===== config.mk =====
export PLATFORM = ihp-sg13g2
export DESIGN_NAME = msdf_otf_converter_flat
export DESIGN_NICKNAME = d
export VERILOG_FILES = /design/src/rtl/msdf_if.sv /design/src/rtl/msdf_otf_converter.sv /design/src/flat_wrapper.sv
export SDC_FILE = /design/constraint.sdc
export NUM_CORES = 1
export LEC_CHECK = 0
export ABC_AREA = 1
export ABC_CLOCK_PERIOD_IN_PS = 900
export BUFFER_PORTS_ARGS = -buffer_cell sg13g2_buf_2
export CORE_UTILIZATION = 53
export CTS_CLUSTER_DIAMETER = 100
export DETAILED_ROUTE_END_ITERATION = 10
export PLACE_DENSITY = 0.84
export SKIP_CTS_REPAIR_TIMING = 1
export SYNTH_ARGS = -nofsm -noshare
export SYNTH_HDL_FRONTEND = slang
export SYNTH_SLANG_ARGS = --single-unit
export TNS_END_PERCENT = 50

===== constraint.sdc =====
create_clock -name clk -period 0.9 [get_ports clk]
set_input_delay 0.09 -clock clk [delete_from_list [all_inputs] [get_ports clk]]
set_output_delay 0.09 -clock clk [all_outputs]
set_load 0.01 [all_outputs]

===== src/rtl/msdf_if.sv =====
// Bundle between the online (MSD-first) datapath and the on-the-fly converter.
//   start      : first-digit marker, driven by the digit source
//   z_p, z_n   : positive / negative rails of the current signed digit
//   q          : converted two's-complement result, out_width+1 bits
//   done       : result-valid pulse
//   neg        : result was negative and clamped to zero
//   term       : early-termination request back to the digit source
//   busy       : conversion in progress
// The master modport is the digit source, the slave modport is the converter.
interface msdf_if #(
  parameter int out_width = 16
);
  logic                 start;
  logic                 z_p;
  logic                 z_n;
  logic [out_width:0]   q;
  logic                 done;
  logic                 neg;
  logic                 term;
  logic                 busy;

  modport master (
    output start, z_p, z_n,
    input  q, done, neg, term, busy
  );

  modport slave (
    input  start, z_p, z_n,
    output q, done, neg, term, busy
  );
endinterface


===== src/rtl/msdf_otf_converter.sv =====
// On-the-fly conversion of a most-significant-digit-first signed-digit stream
// into a two's-complement word, with optional ReLU early termination.
//   clk   : clock, all state on the rising edge
//   rst   : asynchronous active-low reset
//   bus   : msdf_if slave (start/z_p/z_n in; q/done/neg/term/busy out)
// Q and QM (= Q - 1) are both kept so that every digit, including -1, is a
// pure shift-and-append; there is never a carry chain in the datapath.
module msdf_otf_converter #(
  parameter int out_width = 16,
  parameter bit relu_en   = 1'b1
) (
  input  logic    clk,
  input  logic    rst,
  msdf_if.slave   bus
);

  localparam int cnt_w = $clog2(out_width + 1);

  typedef enum logic {
    IDLE = 1'b0,
    RUN  = 1'b1
  } state_t;

  state_t               state, state_nxt;
  logic [out_width:0]   q_reg, q_nxt;
  logic [out_width:0]   qm_reg, qm_nxt;
  logic [out_width:0]   q_base, qm_base;
  logic [cnt_w-1:0]     cnt, cnt_nxt, cnt_base;
  logic [out_width:0]   q_out, q_out_nxt;
  logic                 done_r, done_nxt;
  logic                 neg_r, neg_nxt;
  logic                 term_r, term_nxt;
  logic                 consume;
  logic                 dig_pos, dig_neg;

  // (1,1) falls into neither case and therefore decodes as zero.
  assign dig_pos = bus.z_p & ~bus.z_n;
  assign dig_neg = bus.z_n & ~bus.z_p;

  // A start in any state restarts from the initial Q/QM/counter values, so the
  // start-cycle digit is applied to Q=0, QM=-1 rather than to stale state.
  assign consume  = bus.start | (state == RUN);
  assign q_base   = bus.start ? '0 : q_reg;
  assign qm_base  = bus.start ? '1 : qm_reg;
  assign cnt_base = bus.start ? '0 : cnt;

  always_comb begin
    // NOTE: every variable gets a default first so no path through the block
    // can leave it unassigned and infer a latch.
    state_nxt = state;
    q_nxt     = q_reg;
    qm_nxt    = qm_reg;
    cnt_nxt   = cnt;
    q_out_nxt = q_out;
    neg_nxt   = neg_r;
    done_nxt  = 1'b0;
    term_nxt  = 1'b0;

    if (consume) begin
      if (dig_pos) begin
        q_nxt  = {q_base[out_width-1:0], 1'b1};
        qm_nxt = {q_base[out_width-1:0], 1'b0};
      end else if (dig_neg) begin
        q_nxt  = {qm_base[out_width-1:0], 1'b1};
        qm_nxt = {qm_base[out_width-1:0], 1'b0};
      end else begin
        q_nxt  = {q_base[out_width-1:0], 1'b0};
        qm_nxt = {qm_base[out_width-1:0], 1'b1};
      end
      cnt_nxt = cnt_base + 1'b1;

      // With ReLU on, Q stays zero exactly while every digit so far was zero
      // (a leading +1 makes the running value strictly positive), so Q==0
      // identifies a -1 as the first nonzero digit: the result must be < 0.
      if (relu_en && dig_neg && (q_base == '0)) begin
        state_nxt = IDLE;
        done_nxt  = 1'b1;
        term_nxt  = 1'b1;
        neg_nxt   = 1'b1;
        q_out_nxt = '0;
      end else if (cnt_nxt == cnt_w'(out_width)) begin
        state_nxt = IDLE;
        done_nxt  = 1'b1;
        neg_nxt   = 1'b0;
        q_out_nxt = q_nxt;
      end else begin
        state_nxt = RUN;
      end
    end
  end

  always_ff @(posedge clk or negedge rst) begin
    // NOTE: sequential state uses non-blocking assignments only, so every
    // register samples the pre-edge values regardless of statement order.
    if (!rst) begin
      state  <= IDLE;
      q_reg  <= '0;
      qm_reg <= '1;
      cnt    <= '0;
      q_out  <= '0;
      done_r <= 1'b0;
      neg_r  <= 1'b0;
      term_r <= 1'b0;
    end else begin
      state  <= state_nxt;
      q_reg  <= q_nxt;
      qm_reg <= qm_nxt;
      cnt    <= cnt_nxt;
      q_out  <= q_out_nxt;
      done_r <= done_nxt;
      neg_r  <= neg_nxt;
      term_r <= term_nxt;
    end
  end

  assign bus.q    = q_out;
  assign bus.done = done_r;
  assign bus.neg  = neg_r;
  assign bus.term = term_r;
  assign bus.busy = (state == RUN);

endmodule

===== src/flat_wrapper.sv =====
// flat-port wrapper written by rule: the top's interface ports become plain ports
module msdf_otf_converter_flat 
#(
  parameter int out_width = 16,
  parameter bit relu_en   = 1'b1
)
  (clk, rst, bus_start, bus_z_p, bus_z_n, bus_q, bus_done, bus_neg, bus_term, bus_busy);
  msdf_if #(.out_width(out_width)) bus_i ();
  input  logic clk;
  input  logic rst;
  input wire logic [$bits(bus_i.start)-1:0] bus_start;
  input wire logic [$bits(bus_i.z_p)-1:0] bus_z_p;
  input wire logic [$bits(bus_i.z_n)-1:0] bus_z_n;
  output wire logic [$bits(bus_i.q)-1:0] bus_q;
  output wire logic [$bits(bus_i.done)-1:0] bus_done;
  output wire logic [$bits(bus_i.neg)-1:0] bus_neg;
  output wire logic [$bits(bus_i.term)-1:0] bus_term;
  output wire logic [$bits(bus_i.busy)-1:0] bus_busy;
  assign bus_i.start = bus_start;
  assign bus_i.z_p = bus_z_p;
  assign bus_i.z_n = bus_z_n;
  assign bus_q = bus_i.q;
  assign bus_done = bus_i.done;
  assign bus_neg = bus_i.neg;
  assign bus_term = bus_i.term;
  assign bus_busy = bus_i.busy;
  msdf_otf_converter #(.out_width(out_width), .relu_en(relu_en)) u_core (.clk(clk), .rst(rst), .bus(bus_i));
endmodule

# Word-level counts from Yosys, hierarchy flattened
# Index checks and enable logic that the tools add are counted.
# op_classes
bitwise_logic	5
n_mux	18
eq_ne	1
add_sub_neg	1
reduce_logical	4
# ops
operator	n
$mux 17	5
$mux 16	2
$logic_not 17->1	1
$mux 1	10
$add 5x1->5 const B	1
$eq 5x5->1 const B	1
$mux 5	1
$and 1x1->1	2
$not 1->1	2
$reduce_and 2->1	1
$reduce_bool 2->1	1
$logic_and 1x1->1	1
$or 1x1->1	1
# totals
register_bits	59
wordCells	37
out_inout_bits	21

# Longest topological paths before layout
# Gate-level depths: netlist of run 1.
# depth
word_depth	6
mapped_depth	9
mapped_depth_nobuf	8

# Worst setup path after synthesis of run 1
# Ideal clock, no wire load.
# synth_timing
path_type	register -> register
startpoint	reg u_core.cnt[3]
endpoint	reg u_core.q_out[14] (netlist: u_core.bus.q[14])
setup_slack_ns	-0.097
path_stages_with_launch	8
setup_ns	0.118
t_required_ns	0.782
arrival_ns	0.879
path_cell_list	dfrbpq_1 -> inv_1 -> nor2_2 -> inv_1 -> nor4_2 -> buf_2 -> nand3b_1 -> nand2_1
# synth_via
elab_chain_len	5
# synth_rtl
element	line	text
start: declaration	msdf_otf_converter.sv:28	logic [cnt_w-1:0] cnt, cnt_nxt, cnt_base;
start signal: assignment	msdf_otf_converter.sv:108	cnt <= cnt_nxt;
$mux 5	msdf_otf_converter.sv:45	assign cnt_base = bus.start ? '0 : cnt;
$add 5x1->5	msdf_otf_converter.sv:70	cnt_nxt = cnt_base + 1'b1;
$eq 5x5->1	msdf_otf_converter.sv:81	end else if (cnt_nxt == cnt_w'(out_width)) begin
$reduce_bool 2->1 (no source line)	n/a	
$reduce_and 2->1 (no source line)	n/a	
end signal: assignment	msdf_otf_converter.sv:109	q_out <= q_out_nxt;
end: declaration	msdf_otf_converter.sv:29	logic [out_width:0] q_out, q_out_nxt;
# No other way between the ends.
# A chain may end at the register's enable or synchronous reset.

# Worst setup path in the final report of run 1
# layout_timing
startpoint	reg u_core.q_reg[14]
endpoint	reg u_core.term_r (netlist: u_core.bus.term)
# layout_via
elab_chain_len	5
# layout_rtl
element	line	text
start: declaration	msdf_otf_converter.sv:25	logic [out_width:0] q_reg, q_nxt;
start signal: assignment	msdf_otf_converter.sv:106	q_reg <= q_nxt;
$mux 17	msdf_otf_converter.sv:43	assign q_base = bus.start ? '0 : q_reg;
$logic_not 17->1	msdf_otf_converter.sv:75	if (relu_en && dig_neg && (q_base == '0)) begin
$logic_and 1x1->1	msdf_otf_converter.sv:75	
$mux 1	msdf_otf_converter.sv:75	
$mux 1	msdf_otf_converter.sv:59	if (consume) begin
via u_core.term_nxt	msdf_otf_converter.sv:32	logic term_r, term_nxt;
end signal: assignment	msdf_otf_converter.sv:112	term_r <= term_nxt;
end: declaration	msdf_otf_converter.sv:32	
# The timed path passes the listed nets, and every way through them passes these cells.

==> results of run 1 <==
-- synth_stat cells --
cell type,number,share of area
a21o_1,5,0.012
a21oi_1,40,0.068
a22oi_1,8,0.016
buf_1,12,0.016
buf_2,6,0.010
buf_4,3,0.0082
buf_8,1,0.0044
dfrbpq_1,59,0.54
inv_1,51,0.052
inv_2,1,0.0014
nand2_1,37,0.050
nand2_2,2,0.0041
nand3_1,28,0.048
nand3b_1,11,0.026
nor2_1,38,0.052
nor2_2,3,0.0061
nor2b_1,2,0.0034
nor3_1,2,0.0034
nor4_2,1,0.0041
o21ai_1,43,0.073
-- how the worst max path moves through the flow --
stage	end	slack, ps	startpoint	depth (start not counted)
final	u_core.bus.term$_DFF_PN0_	-170	u_core.q_reg[14]$_DFFE_PN0P_	9
after global routing	u_core.bus.q[4]$_DFFE_PN0P_	-230	u_core.q_reg[1]$_DFFE_PN0P_	9
after CTS	u_core.bus.q[4]$_DFFE_PN0P_	-180	u_core.q_reg[9]$_DFFE_PN0P_	9
after detailed placement	u_core.bus.q[9]$_DFFE_PN0P_	-210	bus_start	10
after global placement	u_core.bus.q[8]$_DFFE_PN0P_	-160	bus_start	10
after floorplan	u_core.bus.q[14]$_DFFE_PN0P_	-80	u_core.cnt[1]$_DFFE_PN0P_	5
-- cell families after synthesis --
family	after synthesis
flops	59
compound gates	96
simple gates	124
buf+inv	74
-- critical path: stages, from the launching register on --
cell and delay (ps):
dfrbpq_1 180, inv_2 40, nor2_2 50, nor2_2 60, nand3_1 100, nor2_2 90
nand3_1 170, buf_4 150, buf_4 90, inv_1 40
-- where the power goes --
part           internal, mW  switching, mW
sequential             3.82         0.0687
combinational         0.315          0.436
clock                  1.48          0.824
total                  5.61           1.33
-- routing by layer --
layer	part of all wire	global-route usage	vias up
Metal3	0.38	0.1190	165
Metal1	-	-	1514
Metal4	0.093	0.003362	4
Metal2	0.53	0.2431	1411
Metal5	0.0048	0	-
-- cell type report --
cell class	instances	area, um^2
fillers	376	2656
inverters	52	295.7
clock inverters	5	27.22
clock buffers	27	464.5
repair buffers	149	1446
multi-input cells	220	2027
flip-flops and latches	59	2896
-- metrics by stage --
stage / util / hold slack, ps / setup WS (ps) / std cells / power, mW
floorplan: - / 187.0 / -83.85 / 353 / 4.242
global placement: 0.6520 / 277.6 / -157.6 / 473 / 4.536
detailed placement: 0.6520 / 285.7 / -207.2 / 473 / 4.581
CTS: 0.7021 / -24.67 / -177.5 / 505 / 6.881
global route: 0.7293 / 87.19 / -234.7 / 512 / 7.184
finish: 0.7293 / 106.7 / -174.5 / 512 / 6.942
==> metrics.md, run 1 <==
| Metric | Value |
|---|---|
| Result of the run | `finished with violations` |
| Violations in the final reports | `max-fanout violations, negative setup slack` |
| Clock-pin slew on the worst setup and hold paths | `30 ps` |
| Sink count of the clock tree | `around 60` |
| Final wirelength | `between 10000 and 15000 um` |
| Kind of critical path | `register to register` |
| Antenna cell count | `0` |
| Vias per std cell | `a little over 6` |
| Tightest Pin Transition | `approximately 260 ps` |
| Most frequent cells in the layout | `97 x buf_1, 56 x dfrbpq_1, 50 x inv_1` |
| Period Utilization, post-route | `1.194` |
| Multiplexer fraction of the synthesized cell area | `0` |
| Metal4 wirelength from detailed routing | `between 1000 and 1500 um` |
| Clock Tree Root | `buf_4` |
| Clock skew | `slightly below 8 ps` |
| Via count of the routed design | `between 3000 and 4000` |
| Largest family of logic cells by synthesized area | `simple AND/OR/NAND/NOR gates` |
| Final count of negative-setup-slack endpoints | `24` |
| Wire length of the first global-routing pass | `approximately 18000 um` |
| Number of DRC violations after detailed-routing iteration 0 | `310` |
| Vias in the first global route | `a little under 3000` |
| Sequential fraction of the synthesis area | `0.5415` |
| Hpwl dp | `around 8200 um` |
| Highest Clock Rate | `around 930 MHz` |
| Site row count | `26` |
| Synthesized cell area | `around 0.0053 mm^2` |
| Synth warnings | `1` |
| Number of endpoints with negative hold slack in the final report | `0` |
| Count of pins over their slew limit | `0` |
| Number of iterations in the first detailed-routing pass | `4` |
| Post-layout net count | `504` |
| IR drop worst, VDD | `~9600 uV` |
| Post-Syn Area per Cell | `15.12 um^2` |
| Flop2flop setup slack | `-170 ps` |
| Routability congestion estimate from global placement | `roughly 0.45` |
| Total Negative Setup Slacks | `-3033 ps` |
| Shortest clock period the worst path allows after layout | `1074 ps` |
| TritonCTS Buffers | `17` |
| Starting density of the core | `0.5440` |
| Count of buffers from port buffering | `25` |
| Number of max-fanout violations in the final report | `1` |
| Compound-Gate Fraction of Synth Area | `0.1692` |
| Maximum Capacitance Violations | `0` |
| RSZ-0062 raised after global routing | `true` |
| Top-level port count | `26` |
| Slew HR | `0.8973` |
| Placement Cell Area | `0.006398 mm^2` |
| Power density over the cells | `970.2 mW/mm^2` |
| Area of all placed cells without fillers | `0.007156 mm^2` |
| Simple logic cell fraction of the synthesized area | `0.1968` |
| Worst-case clock buffer depth | `2` |
| RR Endpoint | `u_core.bus.term$_DFF_PN0_` |
| Remaining Overflow, GRT | `0` |
| Die width | `about 140 um` |
| Depth of the worst register-to-register path | `9` |
| Total of flip-flops plus latches after synthesis | `between 50 and 60` |
| Class of the worst hold path | `input pin to register` |
| Leading cell type in the layout, fill and taps excluded | `buf_1` |
| WL Metal2 | `between 6000 and 7000 um` |
| Pin count of the biggest net entering global routing | `17` |
| Worst flop-to-flop path startpoint | `u_core.q_reg[14]$_DFFE_PN0P_` |
| Total routing usage reported by global routing | `0.08748` |
| TritonCTS clock tree | `done` |
| Synthesis-to-layout area growth | `34.06%` |
| Share of layout cells above drive strength 1 | `0.2188` |
| Number of antenna violations at the first check in global routing | `0` |
| Required time at the worst-slack endpoint | `1120 ps` |
| Number of DRC violations after detailed routing | `0` |
| Post-synth net total | `between 300 and 400` |
| Number of nets with antenna violations after routing | `0` |
| Source of the worst hold timing path | `bus_start` |
| Leakage power summed over all cells | `~230 nW` |
| Type of destination of the critical path | `register` |
| Die Area | `0.01832 mm^2` |
| # Taps | `0` |
| Clk Latency, worst-skew pair | `between 300 and 400 ps` |
| Final worst slack | `-174.5 ps` |
| Routed wire per std cell | `23.37 um` |
| Arrival time reported for the critical path endpoint | `roughly 1300 ps` |
| Hold Path End | `u_core.cnt[3]$_DFFE_PN0P_` |
| Crit path launch type | `register` |
| Cell count after synthesis | `between 300 and 400` |
| H-Tree Depth | `4` |
| Total length of routed Metal3 wires | `about 4500 um` |
| Highest net fanout along the worst path | `8` |
| Die height | `roughly 140 um` |
| Hold depth | `5` |
| Count of unique library cells instantiated by Yosys | `20` |
| Synthesized-area fraction occupied by xor and xnor cells | `0` |
| Core region area | `just under 0.01 mm^2` |
Power figures use the tool's default switching activity.
==> run 2, diff against run 1 <==
Settings changed: CTS_BUF_LIST set to sg13g2_buf_16, REMOVE_ABC_BUFFERS set to 1.
==> metrics.md, run 2 (synthesis results as in run 1) <==
| Metric | Value |
|---|---|
| Worst slack after detailed placement | `-280.9 ps` |
| Site row count | `26` |
| Top-level port count | `26` |
| Final Power | `8.399 mW` |
| H-Tree Depth | `4` |
| Number of DRC violations after detailed-routing iteration 0 | `between 200 and 300` |
| Kind of critical path | `register to register` |
| Starting density of the core | `0.5440` |
| Relative contribution of combinational cells to total power | `0.092` |
| TritonCTS Buffers | `17` |
| Delay contributed by the slowest stage of the critical path | `160 ps` |
| Pin count of the biggest net entering global routing | `17` |
| Worst flop-to-flop path startpoint | `u_core.q_reg[15]$_DFFE_PN0P_` |
| Highest Clock Rate | `941.1 MHz` |
| Placement Cell Area | `around 0.0064 mm^2` |
| Total length of routed Metal3 wires | `around 4700 um` |
| Arrival time reported for the critical path endpoint | `about 1200 ps` |
| Number of placed instances, taps included | `473` |
| Clock Tree Root | `buf_16` |
| Slew HR | `0.9018` |
| Vias in the first global route | `2886` |
| Flop2flop setup slack | `-160 ps` |
| Count of pins over their slew limit | `0` |
| Die width | `around 140 um` |
| Die height | `~140 um` |
| Leakage power summed over all cells | `roughly 220 nW` |
| Sw power | `1.514 mW` |
| Synthesis-to-layout area growth | `39.46%` |
| Final count of negative-setup-slack endpoints | `between 40 and 50` |
| Maximum Capacitance Violations | `0` |
| Final worst slack | `-162.6 ps` |
| Vias per std cell | `6.223` |
| Clock skew | `6.375 ps` |
| Crit path launch type | `register` |
| RSZ-0062 raised after global routing | `true` |
| Violations in the final reports | `max-fanout violations, negative setup slack` |
| Number of nets with antenna violations after routing | `0` |
| TritonCTS clock tree | `done` |
| Launching instance or port of the critical path | `u_core.q_reg[15]$_DFFE_PN0P_` |
| Switching part of the total power | `0.1803` |
| Total routing usage reported by global routing | `0.09114` |
| Wire length of the first global-routing pass | `18280 um` |
| Clock-pin slew on the worst setup and hold paths | `approximately 20 ps` |
| Count of buffers from port buffering | `25` |
| Routability congestion estimate from global placement | `roughly 0.45` |
| Via count of the routed design | `3149` |
| Final Instance Count excl. Fillers | `around 510` |
| Total Negative Setup Slacks | `-4018 ps` |
| RR Endpoint | `u_core.bus.q[14]$_DFFE_PN0P_` |
| Sink count of the clock tree | `59` |
| Worst-case clock buffer depth | `2` |
| Power density over the cells | `1128 mW/mm^2` |
| Depth of the worst register-to-register path | `10` |
| Tightest Pin Transition | `246.1 ps` |
| Remaining Overflow, GRT | `0` |
| Internal Power | `slightly below 7 mW` |
| Final core utilization | `0.7587` |
| Family with the most delay on the worst path | `simple AND/OR/NAND/NOR gates` |
| Relative contribution of the clock network to total power | `0.445` |
| Number of iterations in the first detailed-routing pass | `4` |
| Shortest clock period the worst path allows after layout | `approximately 1100 ps` |
| Metal4 wirelength from detailed routing | `approximately 1000 um` |
| Die Area | `between 0.015 and 0.02 mm^2` |
| Hpwl dp | `around 8100 um` |
| Clk Latency, worst-skew pair | `~210 ps` |
| Core region area | `around 0.01 mm^2` |
| Number of endpoints with negative hold slack in the final report | `0` |
| IR drop worst, VDD | `16180 uV` |
| Antenna cell count | `0` |
| Number of DRC violations after detailed routing | `0` |
| Highest net fanout along the worst path | `8` |
| Result of the run | `finished with violations` |
| Leading cell type in the layout, fill and taps excluded | `buf_1` |
| Cells traversed along the worst timing path | `inv_1 > nor2_1 > nor2_1 > nand2_1 > nor2_2 > buf_1 > nand2_2 > buf_8 > nand3b_1 > nand2_1` |
| Class of the worst hold path | `input pin to async pin` |
| Number of max-fanout violations in the final report | `1` |
| Slowest cell on the critical path | `dfrbpq_1` |
| Period Utilization, post-route | `1.181` |
| Area of all placed cells without fillers | `roughly 0.0074 mm^2` |
| Number of antenna violations at the first check in global routing | `0` |
| Final wirelength | `approximately 13000 um` |
| Share of layout cells above drive strength 1 | `0.2016` |
| Hold Slack | `roughly 160 ps` |
| WL Metal2 | `6858 um` |
| Number of buffer and inverter instances along the worst setup path | `3` |
| # Taps | `0` |
| Required time at the worst-slack endpoint | `roughly 990 ps` |
| Power share of the sequential group | `0.463` |
| Post-layout net count | `~500` |
| Type of destination of the critical path | `register` |
| Most frequent cells in the layout | `91 x buf_1, 57 x dfrbpq_1, 53 x inv_1` |
| Routed wire per std cell | `24.92 um` |
==> run 2: how the worst max path moves through the flow <==
| stage | endpoint | cells past startpoint | slack [ps] |
|---|---|---|---|
| global placement | u_core.bus.q[2]$_DFFE_PN0P_ | 10 | -220 |
| global route | u_core.bus.q[14]$_DFFE_PN0P_ | 10 | -240 |
| finish | u_core.bus.q[14]$_DFFE_PN0P_ | 10 | -160 |
| floorplan | u_core.bus.q[0]$_DFFE_PN0P_ | 5 | -1500 |
| detailed placement | u_core.bus.q[9]$_DFFE_PN0P_ | 10 | -280 |
| CTS | u_core.bus.q[9]$_DFFE_PN0P_ | 9 | -260 |
==> run 2: routing by layer <==
| metal | track usage | share of wire | up-vias |
|---|---|---|---|
| Metal1 | - | - | 1514 |
| Metal2 | 0.2470 | 0.54 | 1444 |
| Metal3 | 0.1296 | 0.37 | 187 |
| Metal4 | 0.002327 | 0.080 | 4 |
| Metal5 | 0 | 0.0018 | - |
==> run 2: power by group through the flow <==
stage               logic, mW  registers (mW)  clock network, mW
CTS                     0.699            3.88               3.74
global placement        0.653            3.90                  0
global route            0.844            3.91               3.88
detailed placement      0.680            3.91                  0
floorplan               0.322            3.90                  0
finish                  0.770            3.89               3.74
==> run 2: area by class of cell <==
type | count | area [um^2]
clock buffers | 17 | 771.1
repair buffers | 153 | 1464
inverters | 52 | 290.3
clock inverters | 5 | 27.22
flip-flops and latches | 59 | 2894
multi-input cells | 220 | 1998
fillers | 360 | 2368
==> run 2: worst register-to-register path: stages, from the launching register on <==
cell,delay [ps]
dfrbpq_1,160
inv_1,50
nor2_1,50
nor2_1,70
nand2_1,100
nor2_2,90
buf_1,90
nand2_2,110
buf_8,120
nand3b_1,40
nand2_1,60
==> run 3, diff against run 2 <==
Settings changed: ABC_AREA 1 to not set, CORE_UTILIZATION 53 to 54, GPL_ROUTABILITY_DRIVEN set to 0, PLACE_DENSITY 0.84 to 0.85.
==> metrics.md, run 3 <==
| Metric | Value |
|---|---|
| RR Endpoint | `u_core.bus.q[10]$_DFFE_PN0P_` |
| Count of unique library cells instantiated by Yosys | `25` |
| Share of layout cells above drive strength 1 | `0.2169` |
| TritonCTS clock tree | `done` |
| Count leader, synth | `o21ai_1` |
| Count of pins over their slew limit | `0` |
| Depth of the worst register-to-register path | `6` |
| Synth area leader | `dfrbpq_1` |
| Power density over the cells | `around 1100 mW/mm^2` |
| Period Utilization, post-route | `1.398` |
| Power share of the sequential group | `0.444` |
| IR drop worst, VDD | `12670 uV` |
| Final wirelength | `20440 um` |
| Count of buffers from port buffering | `25` |
| Kind of critical path | `register to register` |
| Cells traversed along the worst timing path | `and4_1 > buf_4 > buf_1 > a21oi_1 > o21ai_1 > nand3b_1` |
| Slew HR | `0.8928` |
| Top-level port count | `26` |
| Highest net fanout along the worst path | `8` |
| Relative contribution of the clock network to total power | `0.414` |
| Final core utilization | `0.7813` |
| Sink count of the clock tree | `59` |
| Leading cell type in the layout, fill and taps excluded | `buf_1` |
| Placement Cell Area | `between 0.007 and 0.008 mm^2` |
| Shortest clock period the worst path allows after layout | `around 1300 ps` |
| Die width | `140.9 um` |
| Core region area | `between 0.01 and 0.015 mm^2` |
| Portion of synthesized cell area occupied by the leading cell type | `0.4770` |
| Total length of routed Metal3 wires | `about 7600 um` |
| Total routing usage reported by global routing | `0.1244` |
| Final count of negative-setup-slack endpoints | `36` |
| Number of DRC violations after detailed routing | `0` |
| Hpwl dp | `between 10000 and 15000 um` |
| Via count of the routed design | `roughly 4400` |
| Arrival time reported for the critical path endpoint | `1350 ps` |
| Synth top area cells | `dfrbpq_1 48%, o21ai_1 10%, a21o_1 6.7%, a21oi_1 5.5%, a221oi_1 4.6%` |
| Die height | `approximately 140 um` |
| Slowest cell on the critical path | `and4_1` |
| Post-Syn Area per Cell | `16.07 um^2` |
| Post-layout net count | `between 500 and 600` |
| Number of endpoints with negative hold slack in the final report | `0` |
| Required time at the worst-slack endpoint | `~990 ps` |
| Sw power | `about 2.1 mW` |
| Maximum Capacitance Violations | `0` |
| Number of iterations in the first detailed-routing pass | `5` |
| Result of the run | `finished with violations` |
| Synthesis-to-layout area growth | `38.95%` |
| RSZ-0062 raised after global routing | `true` |
| Clk Latency, worst-skew pair | `~220 ps` |
| WL Metal2 | `roughly 8500 um` |
| Leading cell types by count after synthesis | `67 x o21ai_1, 59 x dfrbpq_1, 37 x a21oi_1, 32 x a21o_1, 32 x buf_1` |
| Clock skew | `between 20 and 25 ps` |
| Number of nets with antenna violations after routing | `0` |
| Class of the worst hold path | `input pin to async pin` |
| Final Instance Count excl. Fillers | `544` |
| Final worst slack | `-358.1 ps` |
| Number of max-fanout violations in the final report | `1` |
| Sequential fraction of the synthesis area | `0.4770` |
| Synthesized cell area | `a little over 0.006 mm^2` |
| # Taps | `0` |
| Crit path launch type | `register` |
| Fill cell instance count of the final layout | `304` |
| Clock Tree Root | `buf_16` |
| Internal Power | `just over 7 mW` |
| Switching part of the total power | `0.2234` |
| Wire length of the first global-routing pass | `about 28000 um` |
| Area of all placed cells without fillers | `about 0.0084 mm^2` |
| Metal4 wirelength from detailed routing | `~4200 um` |
| Flop2flop setup slack | `-360 ps` |
| Number of DRC violations after detailed-routing iteration 0 | `~860` |
| Relative contribution of combinational cells to total power | `0.143` |
| Total of flip-flops plus latches after synthesis | `59` |
| Die Area | `roughly 0.020 mm^2` |
| Number of antenna violations at the first check in global routing | `0` |
| Routed wire per std cell | `between 30 and 40 um` |
| Pin count of the biggest net entering global routing | `17` |
| Antenna cell count | `0` |
| Most frequent cells in the layout | `103 x buf_1, 67 x o21ai_1, 54 x dfrbpq_1` |
| Cell count after synthesis | `377` |
| Vias in the first global route | `just under 4000` |
| Remaining Overflow, GRT | `0` |
| Tightest Pin Transition | `268.8 ps` |
| Synth warnings | `1` |
| Worst flop-to-flop path startpoint | `u_core.cnt[1]$_DFFE_PN0P_` |
| Number of placed instances, taps included | `between 500 and 600` |
| Vias per std cell | `~8.1` |
| Site row count | `27` |
| Highest Clock Rate | `a little under 800 MHz` |
| Delay contributed by the slowest stage of the critical path | `220 ps` |
| Worst-case clock buffer depth | `2` |
| Final Power | `slightly above 9 mW` |
| Violations in the final reports | `max-fanout violations, negative setup slack` |
| Leakage power summed over all cells | `roughly 250 nW` |
| TritonCTS Buffers | `17` |
| Most used DFF post-synth | `dfrbpq_1` |
| Type of destination of the critical path | `register` |
| Starting density of the core | `0.5623` |
| H-Tree Depth | `4` |
| Clock-pin slew on the worst setup and hold paths | `about 20 ps` |
==> run 3: power groups by stage <==
stage                     Clock [mW]  Combinational, mW  Sequential [mW]
after global placement             0               1.01             4.07
after floorplan                    0              0.469             4.10
after CTS                       3.79               1.15             4.08
final                           3.83               1.32             4.11
after detailed placement           0               1.06             4.09
after global routing            3.98               1.40             4.13
==> run 3: cells by family after synthesis <==
group,after synthesis,synth area share
AOI/OAI and AO/OA,172,0.2993
and+or+nand+nor,97,0.1563
DFF,59,0.4770
buffers and inverters,45,0.05779
xor gates and xnor gates,4,0.009582
==> run 3: cell type report <==
| class | instances | area [um^2] | area share |
|---|---|---|---|
| clock inverter | 5 | 27.22 | 0.003232 |
| clock buffer | 17 | 771.1 | 0.09158 |
| timing repair buffer | 186 | 1834 | 0.2178 |
| multi-input combinational | 273 | 2865 | 0.3402 |
| inverter | 4 | 23.59 | 0.002801 |
| sequential | 59 | 2899 | 0.3443 |
==> run 3: critical path: cells and delay by family (launching register included) <==
family | cells | cell delay (ps)
buffers and inverters | 2 | 330
DFF | 1 | 190
AOI/OAI and AO/OA | 2 | 280
and+or+nand+nor | 2 | 340
==> run 3: worst max path at each step <==
stage,start,slack [ps],end
floorplan,u_core.bus.busy$_DFFE_PN0P_,-1080,u_core.bus.q[0]$_DFFE_PN0P_
global placement,bus_z_p,-150,u_core.bus.q[11]$_DFFE_PN0P_
detailed placement,u_core.q_reg[3]$_DFFE_PN0P_,-200,u_core.bus.q[2]$_DFFE_PN0P_
CTS,u_core.q_reg[4]$_DFFE_PN0P_,-290,u_core.bus.q[1]$_DFFE_PN0P_
global route,u_core.q_reg[13]$_DFFE_PN0P_,-420,u_core.bus.q[4]$_DFFE_PN0P_
finish,u_core.cnt[1]$_DFFE_PN0P_,-360,u_core.bus.q[10]$_DFFE_PN0P_
==> run 3: metal layers <==
metal,global-route usage,vias to the layer above,share of wire
Metal4,0.02412,33,0.21
Metal1,-,1771,-
Metal2,0.3339,2058,0.41
Metal5,0,-,0.0094
Metal3,0.1634,563,0.37
==> run 3: per-stage QoR <==
stage               hold slack (ps)  setup WS, ps  setup TNS, ps
finish                        191.5        -358.1          -6077
global route                  135.1        -418.0          -8544
CTS                           167.3        -287.7          -6205
detailed placement            315.2        -198.4          -5025
global placement              306.6        -154.0          -3709
floorplan                     145.9         -1085         -41910
